[config.mk]
export PLATFORM = asap7
export DESIGN_NAME = debounce_array
export DESIGN_NICKNAME = d
export VERILOG_FILES = /design/src/rtl/debounce_array.sv
export SDC_FILE = /design/constraint.sdc
export NUM_CORES = 1
export LEC_CHECK = 0
export ABC_AREA = 1
export BUFFER_PORTS_ARGS = -buffer_cell BUFx2_ASAP7_75t_R
export CAP_MARGIN = 10
export CORE_MARGIN = 1
export CORE_UTILIZATION = 33
export CORNER = BC
export CTS_BUF_LIST = BUFx8_ASAP7_75t_R
export DETAILED_ROUTE_END_ITERATION = 10
export PLACE_DENSITY_LB_ADDON = 0.1
export SLEW_MARGIN = 20
export SYNTH_ARGS = -nofsm -noshare
export SYNTH_HDL_FRONTEND = slang
export SYNTH_SLANG_ARGS = --single-unit
[constraint.sdc]
# times in ps, capacitances in fF
create_clock -name clock -period 580 [get_ports clock]
set_input_delay 58 -clock clock [delete_from_list [all_inputs] [get_ports clock]]
set_output_delay 58 -clock clock [all_outputs]
set_load 10 [all_outputs]
[src/rtl/debounce_array.sv]
// debounce_array: per-channel synchroniser + counter debouncer with
// edge pulses, optional toggle mode and sticky write-1-to-clear event flags.
module debounce_array #(
    parameter int unsigned CHANNELS      = 16,
    parameter int unsigned SYNC_STAGES   = 2,
    parameter int unsigned STABLE_CYCLES = 500000,
    parameter int unsigned CNT_W         = 20
) (
    input  logic                clock,
    input  logic                reset_n,
    input  logic [CHANNELS-1:0] raw,
    input  logic [CHANNELS-1:0] toggle_en,
    input  logic                toggle_clr,
    input  logic [CHANNELS-1:0] event_ack,
    output logic [CHANNELS-1:0] level,
    output logic [CHANNELS-1:0] rise,
    output logic [CHANNELS-1:0] fall,
    output logic [CHANNELS-1:0] toggle,
    output logic [CHANNELS-1:0] event_flags,
    output logic                event_any
);

    // Terminal count: the mismatch that finds cnt here is the committing one.
    localparam logic [CNT_W-1:0] CNT_LAST = CNT_W'(STABLE_CYCLES - 1);

    logic [CHANNELS-1:0] sync_pipe [SYNC_STAGES];
    logic [CHANNELS-1:0] sync;
    logic [CNT_W-1:0]    cnt [CHANNELS];
    logic [CHANNELS-1:0] mismatch;
    logic [CHANNELS-1:0] commit;
    logic [CHANNELS-1:0] rise_nxt;
    logic [CHANNELS-1:0] fall_nxt;

    assign sync = sync_pipe[SYNC_STAGES-1];

    // Multi-stage synchroniser for all raw inputs.
    always_ff @(posedge clock or negedge reset_n) begin
        if (!reset_n) begin
            for (int unsigned s = 0; s < SYNC_STAGES; s++) begin
                sync_pipe[s] <= '0;
            end
        end else begin
            sync_pipe[0] <= raw;
            for (int unsigned s = 1; s < SYNC_STAGES; s++) begin
                sync_pipe[s] <= sync_pipe[s-1];
            end
        end
    end

    // Detect channels whose mismatch has lasted long enough to commit.
    always_comb begin
        mismatch = sync ^ level;
        commit   = '0;
        for (int unsigned i = 0; i < CHANNELS; i++) begin
            commit[i] = mismatch[i] && (cnt[i] == CNT_LAST);
        end
        rise_nxt = commit & sync;
        fall_nxt = commit & ~sync;
    end

    // Per-channel stability counters; restart on agreement or on commit.
    always_ff @(posedge clock or negedge reset_n) begin
        if (!reset_n) begin
            for (int unsigned i = 0; i < CHANNELS; i++) begin
                cnt[i] <= '0;
            end
        end else begin
            for (int unsigned i = 0; i < CHANNELS; i++) begin
                if (!mismatch[i] || commit[i]) begin
                    cnt[i] <= '0;
                end else begin
                    cnt[i] <= cnt[i] + 1'b1;
                end
            end
        end
    end

    // Debounced level and single-cycle edge pulses.
    always_ff @(posedge clock or negedge reset_n) begin
        if (!reset_n) begin
            level <= '0;
            rise  <= '0;
            fall  <= '0;
        end else begin
            level <= level ^ commit;
            rise  <= rise_nxt;
            fall  <= fall_nxt;
        end
    end

    // Toggle state flips on enabled rises; a clear overrides a same-cycle rise.
    always_ff @(posedge clock or negedge reset_n) begin
        if (!reset_n) begin
            toggle <= '0;
        end else if (toggle_clr) begin
            toggle <= '0;
        end else begin
            toggle <= toggle ^ (rise_nxt & toggle_en);
        end
    end

    // Sticky event flags; a commit in the same cycle as an ack keeps the flag.
    always_ff @(posedge clock or negedge reset_n) begin
        if (!reset_n) begin
            event_flags <= '0;
            event_any   <= 1'b0;
        end else begin
            event_flags <= (event_flags & ~event_ack) | commit;
            event_any   <= |event_flags;
        end
    end

endmodule

# Word-level counts from Yosys, hierarchy flattened
# Index checks and enable logic that the tools add are counted.
[word_totals]
latch_bits = 0
mem_count = 0
output_inout_bits = 81
elab_cells = 132
regBits = 433
rom_bits = 0
ram_bits = 0
[classes]
n_bitwise = 10
n_lt_le_gt_ge = 0
reduce_logical = 49
shift = 0
div = 0
n_mul = 0
n_eq_ne = 16
n_addsub = 16
mux = 17
[ops]
columns = ["cell", "count"]
rows = [
  ["20-bit by 1-bit adder with 20-bit output, second input constant", 16],
  ["20-bit by 19-bit equality test with 1-bit output, second input constant", 16],
  ["20-bit two-way mux", 16],
  ["16-bit AND", 4],
  ["16-bit bitwise XOR", 3],
  ["16-bit NOT", 2],
  ["1-bit logical AND", 16],
  ["1-bit logical NOT", 16],
  ["1-bit logical OR", 16],
  ["16-bit two-way mux", 1],
  ["16-bit bitwise OR", 1],
  ["16-bit OR reduction", 1],
]

# Logic depth before layout (Yosys ltp)
# Gate-level depths: netlist of the first run.
[depth]
word_depth = 6
ltp_mapped = 10

# Least setup slack after synthesis of the first run
# OpenSTA, ideal clock, no wires.
[synth_timing]
path_kind = "flip-flop to flip-flop"
start = "register cnt[220] (netlist name)"
end = "register cnt[235] (netlist name)"
period_less_slack_ps = 211.3
path_stages_with_launch = 9
t_arrival_ps = 196.4
required_time_ps = 565.2
path_slack_ps = 368.7
setup_time_ps = 14.8
path_buffers = 1
path_cell_list = "DFFASRHQNx1 NOR2x2 NAND2x2 INVx3 NAND2x2 NOR2x2 AOI21x1 BUFx6f AND3x2"
[synth_between]
elab_chain_cells = 4
[synth_rtl]
columns = ["item", "line", "text"]
rows = [
  ["from (decl)", "28", "logic [CNT_W-1:0] cnt [CHANNELS];"],
  ["from (signal, indexed assignment)", "72", "cnt[i] <= cnt[i] + 1'b1;"],
  ["parallel branches: the longest is 3 deep, another holds 20-bit by 1-bit adder with 20-bit output", "-", ""],
  ["20-bit two-way mux *", "69", "if (!mismatch[i] || commit[i]) begin"],
]
# Mark *: on every way between the ends.

# Final worst setup path of the first run
[layout_timing]
start = "register cnt[60] (netlist name)"
end = "register cnt[72] (netlist name)"
# Same word-level chain as after synthesis.

==> impl_metrics.py, run 1 <==
metrics = {
    "status": {
        "status": "finished clean",
    },
    "die": {
        "pin_count": 132,
        "dieWidth_um": 35.23,
        "rows": 122,
        "core_um2": 1092,
        "start_util": 0.3336,
        "die_area_um2": 1241,
        "dieHeight_um": 35.23,
    },
    "global_routing": {
        "grt_pass1_vias": 22330,
        "grt_use_total": 0.06657,
        "overflow": 0,
        "use_m2": 0.1614,
        "top_usage_layer": "M2",
        "grt_pass1_wl_mm": 11.02,
        "grt_max_degree": 117,
        "grt.m4_usage": 0.01571,
        "globalRoutem3Util": 0.1327,
    },
    "timing": {
        "timing.fmax_ghz": 3.740,
        "period_share": 0.4610,
        "worst_slew_pin_slew_ps": 188.2,
        "hold_viol": 0,
        "final.setup.tns_ps": 0,
        "setup_violations": 0,
        "skew_ps": 5.314,
        "rsz0062_at_grt": "false",
        "timing.slew.headroom": 0.4118,
        "period_minus_slack_ps": 267.4,
        "final-max-slew-violation-count": 0,
    },
    "critical_path": {
        "cp.arrival_ps": 322,
        "cp-start-kind": "register",
        "crit_fanout": 20,
        "worst-setup-path-type": "reg -> reg",
        "cp-end-kind": "register",
        "crit_required_ps": 635,
    },
    "routing": {
        "wl_per_cell_um": 1.824,
        "wl_mm": 6.801,
        "drtIter0Drc": 390,
        "final_antenna_net_count": 0,
        "drc_errors": 0,
        "vias": 23310,
        "dr.pass1.iters": 4,
        "vias_per_cell": 6.253,
    },
    "cts": {
        "numCtsBuffers": 56,
        "clock_path_buffers": 3,
        "clk_pin_slew_ps": 11,
        "cts_tree": "done",
        "cts.htree.levels": 2,
        "cts_setup_buffers": 0,
        "post_cts_resize_count": 0,
        "cts.sinks": 433,
        "clk_latency_ps": 71,
        "clockRootBuffer": "BUFx8",
    },
    "final_layout": {
        "layout-drive-gt1-share": 0.1733,
        "most-common-layout-cells": "504 x INVx1, 447 x NAND2x1, 433 x DFFASRHQNx1, 433 x TIEHIx1, 400 x NOR2x1",
        "multiInputGateArea_um2": 175.4,
        "fin_util": 0.3838,
        "fin_area_um2": 419.2,
        "fillers": 5481,
        "antenna_cells": 0,
        "final_common_cell": "INVx1",
        "seq_area_um2": 164.1,
        "areaGrowthSynthToFinish_pct": 15.04,
        "nets": 3429,
    },
    "placement": {
        "placed_area_um2": 399.8,
        "port_buffers": 131,
        "dpl.hpwl_mm": 4.864,
        "finalWeightedCongestion": 0.5528,
    },
    "power": {
        "p_leak_nw": 191.4,
        "powerDensity_nw_per_um2": 4335,
        "peakVddDrop_uv": 2245,
        "finalPower_mw": 1.817,
    },
    "synthesis": {
        "synth_top_area_frac": 0.4505,
        "syn_inst": 2713,
        "yosysWarnings": 1,
        "synth_area_per_cell_um2": 0.1343,
        "synth_seq_cells": 433,
        "yosys-top-cells-area": "DFFASRHQNx1 45%, NAND2x1 11%, NOR2x1 9.6%",
        "ys_seq_area_frac": 0.4505,
        "synth_area_um2": 364.4,
        "synth_top_area_cell": "DFFASRHQNx1",
        "synth_cell_types": 34,
    },
    "min_path": {
        "hold_class": "in -> async",
    },
    "run": {
        "maxCapViolCount": 0,
    },
}
## cells by family after synthesis
family	Yosys count	synth area share
other cells	1	0.0001200
compound gates	201	0.06098
flops	433	0.4505
buf+inv	531	0.06790
xor+xnor	86	0.03785
simple gates	1461	0.3827
## critical path, cell delays in order (launching register included)
cell and delay (ps):
DFFASRHQNx1 48, NOR2x1 18, NAND2x1 24, NOR2x1 15, NAND2x1 17, NOR2x1 20
NOR2x1 62, OAI21x1 22, AOI21x1 13
## routing by layer
metal  vias to the layer above  wire length, µm
M4                         146              381
M2                       13240             2998
M1                        9281                -
M6                           0                0
M3                         641             3233
M5                           2              188
M7                           -                0
## registers in the layout, summed over array words and instances, names as in the netlist
signal,count
event_flags,16
rise,16
level,16
fall,16
event_any,1
toggle,16
sync,16
cnt,320
sync_pipe,16
## metrics by stage
step | worst slack (ps) | hold WS, ps | std cells
after floorplan | 368.7 | 30.83 | 3145
after global placement | 323.7 | 31.08 | 3557
after detailed placement | 321.4 | 31.12 | 3557
after CTS | 318.4 | 0.08901 | 3727
after global routing | 304.8 | 0.8537 | 3728
final | 312.6 | 7.285 | 3728
## layout make-up
cell class              instances  share of cell area
clock inverters                29            0.003548
flip-flops and latches        433              0.3916
tie cells                     433             0.04518
inverters                     500             0.05263
well taps                     306             0.02129
clock buffers                  73             0.03047
repair buffers                206             0.03673
multi-input cells            1748              0.4186
## repair_timing
item	CTS	global route
setup endpoints to repair	0	0
hold endpoints to repair	47	0
hold buffers	68	0
## report_power, final
group	leakage (nW)	total [mW]	internal, mW	switching, mW
clock	11.8	1.01	0.577	0.432
sequential	44.0	0.673	0.660	0.0131
combinational	136	0.136	0.0380	0.0977
total	191	1.82	1.27	0.542
## cell usage after synthesis, drive strengths merged
cell type / n
NOR2: 407
NAND2: 455
AND2: 146
INV: 500
DFFASRHQN: 433
AOI21: 66
AND5: 6
NAND3: 66
BUF: 31
NOR3: 55
AND4: 42
OR3: 3
OR2: 16
OR4: 37
AO21: 40
XOR2: 68
XNOR2: 18
AOI211: 3
TIEHI: 1
AND3: 226
OA21: 17
OR5: 2
OAI21: 75
## worst paths after layout
kind | depth (start not counted) | end | startpoint | slack, ps
setup / recovery | 8 | cnt[72] | cnt[60] | 313
hold / removal | 2 | cnt[177] | reset_n | 7
setup reg to reg | 8 | cnt[72] | cnt[60] | 313
hold reg to reg | 1 | sync[8] | sync_pipe[24] | 28
max in group asynchronous | 3 | cnt[273] | reset_n | 425
min in group clock | 3 | sync_pipe[19] | raw[3] | 10
No activity file was read; power rests on OpenSTA's default activity.
==> inputs of run 2 (changes only) <==
- ABC_AREA: 1 -> 0
- clock period: 580 -> 270 ps (I/O delays scaled with it)
==> impl_metrics.py, run 2 <==
metrics = {
    "synthesis": {
        "syn_inst": 1834,
        "async_reset_ff_frac": 1.000,
        "synth_area_um2": 295.4,
        "synth_cell_types": 31,
        "ys_seq_area_frac": 0.5556,
        "synth_ff_type": "DFFASRHQNx1",
        "synth_area_per_cell_um2": 0.1611,
        "synth_top_area_frac": 0.5556,
        "synth.most_common_cell": "DFFASRHQNx1",
        "synth_seq_cells": 433,
        "yosys-top-cells-area": "DFFASRHQNx1 56%, AND3x1 7.8%, NAND2x1 5.8%",
        "yosysWarnings": 1,
        "synth_top_area_cell": "DFFASRHQNx1",
        "netlist_top_cells_count": "433 x DFFASRHQNx1, 263 x AND3x1, 197 x NAND2x1, 155 x INVx1, 126 x OR3x1",
    },
    "min_path": {
        "min_delay_path_depth": 5,
        "hold_class": "in -> reg",
        "min_to": "toggle[7]",
        "holdCritStartpoint": "toggle_en[7]",
    },
    "cts": {
        "cts_setup_buffers": 0,
        "numCtsBuffers": 54,
        "clk_pin_slew_ps": 11,
        "cts.htree.levels": 2,
        "cts_tree": "done",
        "clk_latency_ps": 69,
        "clock_path_buffers": 3,
        "clockRootBuffer": "BUFx8",
        "cts.sinks": 433,
    },
    "routing": {
        "vias_per_cell": 6.718,
        "final_antenna_net_count": 0,
        "vias": 19710,
        "wl_mm": 5.870,
        "drc_errors": 0,
        "wl_per_cell_um": 2.001,
        "dr.pass1.iters": 4,
        "drtIter0Drc": 553,
    },
    "final_layout": {
        "fin_util": 0.4041,
        "nets": 2669,
        "layout.cells.non_filler": 2934,
        "layout-drive-gt1-share": 0.2660,
        "largest_register_ff_count": 320,
        "most-common-layout-cells": "433 x DFFASRHQNx1, 433 x TIEHIx1, 289 x BUFx2, 263 x AND3x1, 197 x NAND2x1",
        "top_register": "cnt",
        "areaGrowthSynthToFinish_pct": 21.33,
        "antenna_cells": 0,
        "fin_area_um2": 358.4,
    },
    "global_routing": {
        "overflow": 0,
        "grt_max_degree": 63,
        "grt_use_total": 0.06884,
        "grt_pass1_vias": 18180,
        "grt_pass1_wl_mm": 9.420,
    },
    "power": {
        "finalPower_mw": 3.862,
        "powerDensity_nw_per_um2": 10780,
        "peakVddDrop_uv": 3655,
        "p_leak_nw": 161.8,
    },
    "timing": {
        "final-max-slew-violation-count": 0,
        "worst_slew_pin_slew_ps": 221.1,
        "rsz0062_at_grt": "false",
        "timing.fmax_ghz": 4.074,
        "final.setup.tns_ps": 0,
        "period_share": 0.9090,
        "period_minus_slack_ps": 245.4,
        "skew_ps": 5.253,
        "holdWs_ps": 8.831,
        "setup_violations": 0,
        "hold_viol": 0,
        "fin_ws_ps": 24.56,
        "timing.slew.headroom": 0.3092,
    },
    "die": {
        "rows": 110,
        "dieHeight_um": 31.92,
        "start_util": 0.3331,
        "die_area_um2": 1019,
        "pin_count": 132,
        "dieWidth_um": 31.92,
        "core_um2": 886.9,
    },
    "critical_path": {
        "cp-start-kind": "register",
        "crit_required_ps": 324,
        "worst-setup-path-type": "reg -> reg",
        "reg2reg_depth": 5,
        "rr_startpoint": "cnt[21]",
        "reg2reg_to": "cnt[36]",
        "cp.arrival_ps": 299,
        "rrSetupSlack_ps": 25,
        "crit_fanout": 8,
        "cp-end-kind": "register",
    },
    "placement": {
        "dpl.hpwl_mm": 3.987,
        "place_inst": 2679,
        "placed_area_um2": 333.2,
        "dp_slack_ps": 28.93,
        "finalWeightedCongestion": 0.5415,
        "port_buffers": 131,
    },
    "status": {
        "status": "finished clean",
    },
    "run": {
        "maxCapViolCount": 0,
    },
}
[run 2: cell types whose count changed in the layout (fill, tap and decap cells not counted), sizes merged, moves of 41 or more]
| cell | change |
|---|---|
| OR4 | +51 |
| AND3 | +48 |
| NOR2 | -363 |
| NAND3 | -60 |
| NOR3 | -51 |
| NAND2 | -258 |
| BUF | +130 |
| OR5 | +41 |
| AND2 | -69 |
| OR3 | +124 |
| INV | -349 |
| OR2 | +58 |
| AOI21 | -63 |
[run 2: timing repair]
item / 4_1_cts / 5_1_grt
gates resized for setup: 0 / 0
hold buffers: 159 / 0
hold endpoints to repair: 99 / 0
[run 2: per-layer routing]
metal / vias to the layer above / global-route usage / wire length (µm)
M5: 0 / 0.01507 / 162
M1: 7426 / - / -
M2: 11480 / 0.1719 / 2564
M6: 0 / 0 / 0
M7: - / 0 / 0
M3: 632 / 0.1343 / 2804
M4: 169 / 0.01694 / 338
[run 2: worst max path at each step]
stage	slack, ps	cells after the start	to	startpoint
4_1_cts	25	5	cnt[36]	cnt[21]
5_1_grt	17	5	cnt[36]	cnt[21]
3_3_place_gp	31	5	cnt[36]	cnt[21]
6_report	25	5	cnt[36]	cnt[21]
3_5_place_dp	29	5	cnt[196]	cnt[181]
2_1_floorplan	23	6	cnt[55]	cnt[40]
[run 2: layout make-up]
cell class                 count  area (µm²)
fill                        4434       528.5
sequential                   433       164.1
multi-input combinational   1203       121.1
timing repair buffer         338       25.73
tie                          433       18.94
clock buffer                  71       12.42
tap                          276       8.048
inverter                     155       6.780
clock inverter                25       1.239
[run 2: kinds of logic (layout without fill, tap and decap cells)]
kind of cell    after synthesis  in the layout  share of synthesized area
xor+xnor                    113            113                    0.06145
simple gates                982            982                     0.3064
other cells                   1            433                  0.0001481
buf+inv                     197            589                    0.03420
flops                       433            433                     0.5556
compound gates              108            108                    0.04215
[run 2: power breakdown]
group | switching (mW) | total [mW] | internal [mW]
clock | 0.895 | 2.10 | 1.20
combinational | 0.187 | 0.307 | 0.119
sequential | 0.0366 | 1.46 | 1.42
[run 2: worst max-delay path: stages, from the launching register on]
cell and delay, ps:
DFFASRHQNx1 52, OR4x1 44, OR3x1 37, OR4x1 49
XOR2x2 32, AND2x2 14
==> inputs of run 3 (changes only) <==
- clock period: 270 -> 290 ps (I/O delays scaled with it)
==> impl_metrics.py, run 3 (synthesized netlist as in run 2, its figures left out) <==
metrics = {
    "status": {
        "status": "finished clean",
    },
    "timing": {
        "final-max-slew-violation-count": 0,
        "period_minus_slack_ps": 259.5,
        "rsz0062_at_grt": "false",
        "period_share": 0.8950,
        "timing.fmax_ghz": 3.853,
        "skew_ps": 5.434,
        "worst_slew_pin_slew_ps": 143.9,
        "timing.slew.headroom": 0.5502,
        "hold_viol": 0,
        "final.setup.tns_ps": 0,
        "setup_violations": 0,
    },
    "placement": {
        "port_buffers": 131,
        "finalWeightedCongestion": 0.5439,
        "place_inst": 2657,
        "dpl.hpwl_mm": 3.901,
    },
    "global_routing": {
        "overflow": 0,
        "grt_pass1_wl_mm": 9.316,
        "grt_use_total": 0.06741,
        "grt_max_degree": 68,
        "grt_pass1_vias": 18240,
    },
    "critical_path": {
        "cp_slowest_stage_delay_ps": 59,
        "cp.arrival_ps": 312,
        "worst-setup-path-type": "reg -> reg",
        "rrSetupSlack_ps": 30,
        "reg2reg_to": "cnt[17]",
        "crit_chain": "OR5x1 -> OR5x1 -> BUFx3 -> OR4x1 -> NAND2x1 -> AND3x1",
        "reg2reg_depth": 6,
        "cp-end-kind": "register",
        "crit_required_ps": 342,
        "path_common_cell": "OR5x1",
        "slowest_stage": "OR5x1",
        "crit_fanout": 11,
        "cp-start-kind": "register",
        "rr_startpoint": "cnt[1]",
    },
    "cts": {
        "clockRootBuffer": "BUFx8",
        "cts.htree.levels": 2,
        "cts.sinks": 433,
        "clk_latency_ps": 68,
        "cts_tree": "done",
        "clock_path_buffers": 3,
        "post_cts_resize_count": 0,
        "cts_setup_buffers": 0,
        "numCtsBuffers": 54,
        "hold_buffers": 154,
        "clk_pin_slew_ps": 11,
    },
    "power": {
        "powerDensity_nw_per_um2": 10060,
        "p_leak_nw": 159.5,
        "peakVddDrop_uv": 4520,
    },
    "final_layout": {
        "nets": 2642,
        "top_register": "cnt",
        "largest_register_ff_count": 320,
        "areaGrowthSynthToFinish_pct": 20.56,
        "antenna_cells": 0,
        "fillers": 4413,
        "layout.cells.non_filler": 2905,
        "most-common-layout-cells": "433 x DFFASRHQNx1, 433 x TIEHIx1, 284 x BUFx2, 263 x AND3x1, 197 x NAND2x1",
        "layout-drive-gt1-share": 0.2575,
    },
    "min_path": {
        "min_delay_path_depth": 5,
        "hold_class": "in -> reg",
        "holdCritStartpoint": "raw[9]",
        "min_to": "sync_pipe[25]",
    },
    "die": {
        "rows": 110,
        "start_util": 0.3331,
        "dieHeight_um": 31.92,
        "die_area_um2": 1019,
        "core_um2": 886.9,
        "pin_count": 132,
        "dieWidth_um": 31.92,
    },
    "routing": {
        "final_antenna_net_count": 0,
        "wl_per_cell_um": 1.989,
        "drtIter0Drc": 450,
        "drc_errors": 0,
        "dr.pass1.iters": 5,
        "wl_mm": 5.777,
        "vias_per_cell": 6.707,
        "vias": 19480,
    },
    "run": {
        "maxCapViolCount": 0,
    },
}
==> run 3: cell types whose count changed in the layout (fill, tap and decap cells not counted), sizes merged <==
cell	change
BUF	-26
INV	-3
==> run 3: layer usage <==
layer  global-route usage  vias up  routed length (µm)
M7                      0        -                   0
M6                      0        0                   0
M5                0.01484        0                 162
M4                0.01505      151                 328
M3                 0.1335      675                2781
M2                 0.1672    11290                2504
M1                      -     7368                   -
==> run 3: cell type report <==
cell class | count | area (µm²) | share of cell area
Sequential cell | 433 | 164.1 | 0.4609
Multi-Input combinational cell | 1203 | 121.1 | 0.3401
Timing Repair Buffer | 311 | 23.50 | 0.06599
Tie cell | 433 | 18.94 | 0.05318
Clock buffer | 72 | 12.60 | 0.03537
Tap cell | 276 | 8.048 | 0.02260
Inverter | 155 | 6.780 | 0.01904
Clock inverter | 22 | 1.006 | 0.002825
==> run 3: worst max-delay path, delay by kind of cell, from the launching register on <==
family | cells | cell delay, ps
buf+inv | 1 | 26
simple gates | 5 | 164
flops | 1 | 53
==> run 3: how the worst max path moves through the flow <==
stage,slack (ps),cells past startpoint,startpoint,end
2_1_floorplan,43,6,cnt[40],cnt[55]
3_3_place_gp,34,6,cnt[1],cnt[17]
3_5_place_dp,33,6,cnt[1],cnt[17]
4_1_cts,31,6,cnt[1],cnt[17]
5_1_grt,23,6,cnt[1],cnt[17]
6_report,30,6,cnt[1],cnt[17]
==> run 3: per-stage QoR <==
stage                     hold WS, ps  utilization  power [mW]  setup slack [ps]  cell area [µm²]
after floorplan                 12.10            -       1.539             42.64            314.3
after global placement          30.07       0.3736       1.621             34.14            331.3
after detailed placement        30.11       0.3736       1.622             33.06            331.3
after CTS                      0.1031       0.4016       3.634             31.10            356.1
after global routing            2.317       0.4016       3.729             23.09            356.1
final                           7.244       0.4016       3.583             30.46            356.1
==> run 3: power by group <==
group	internal (mW)	switching [mW]	total, mW
clock network	1.13	0.820	1.95
logic	0.104	0.168	0.271
registers	1.32	0.0380	1.36
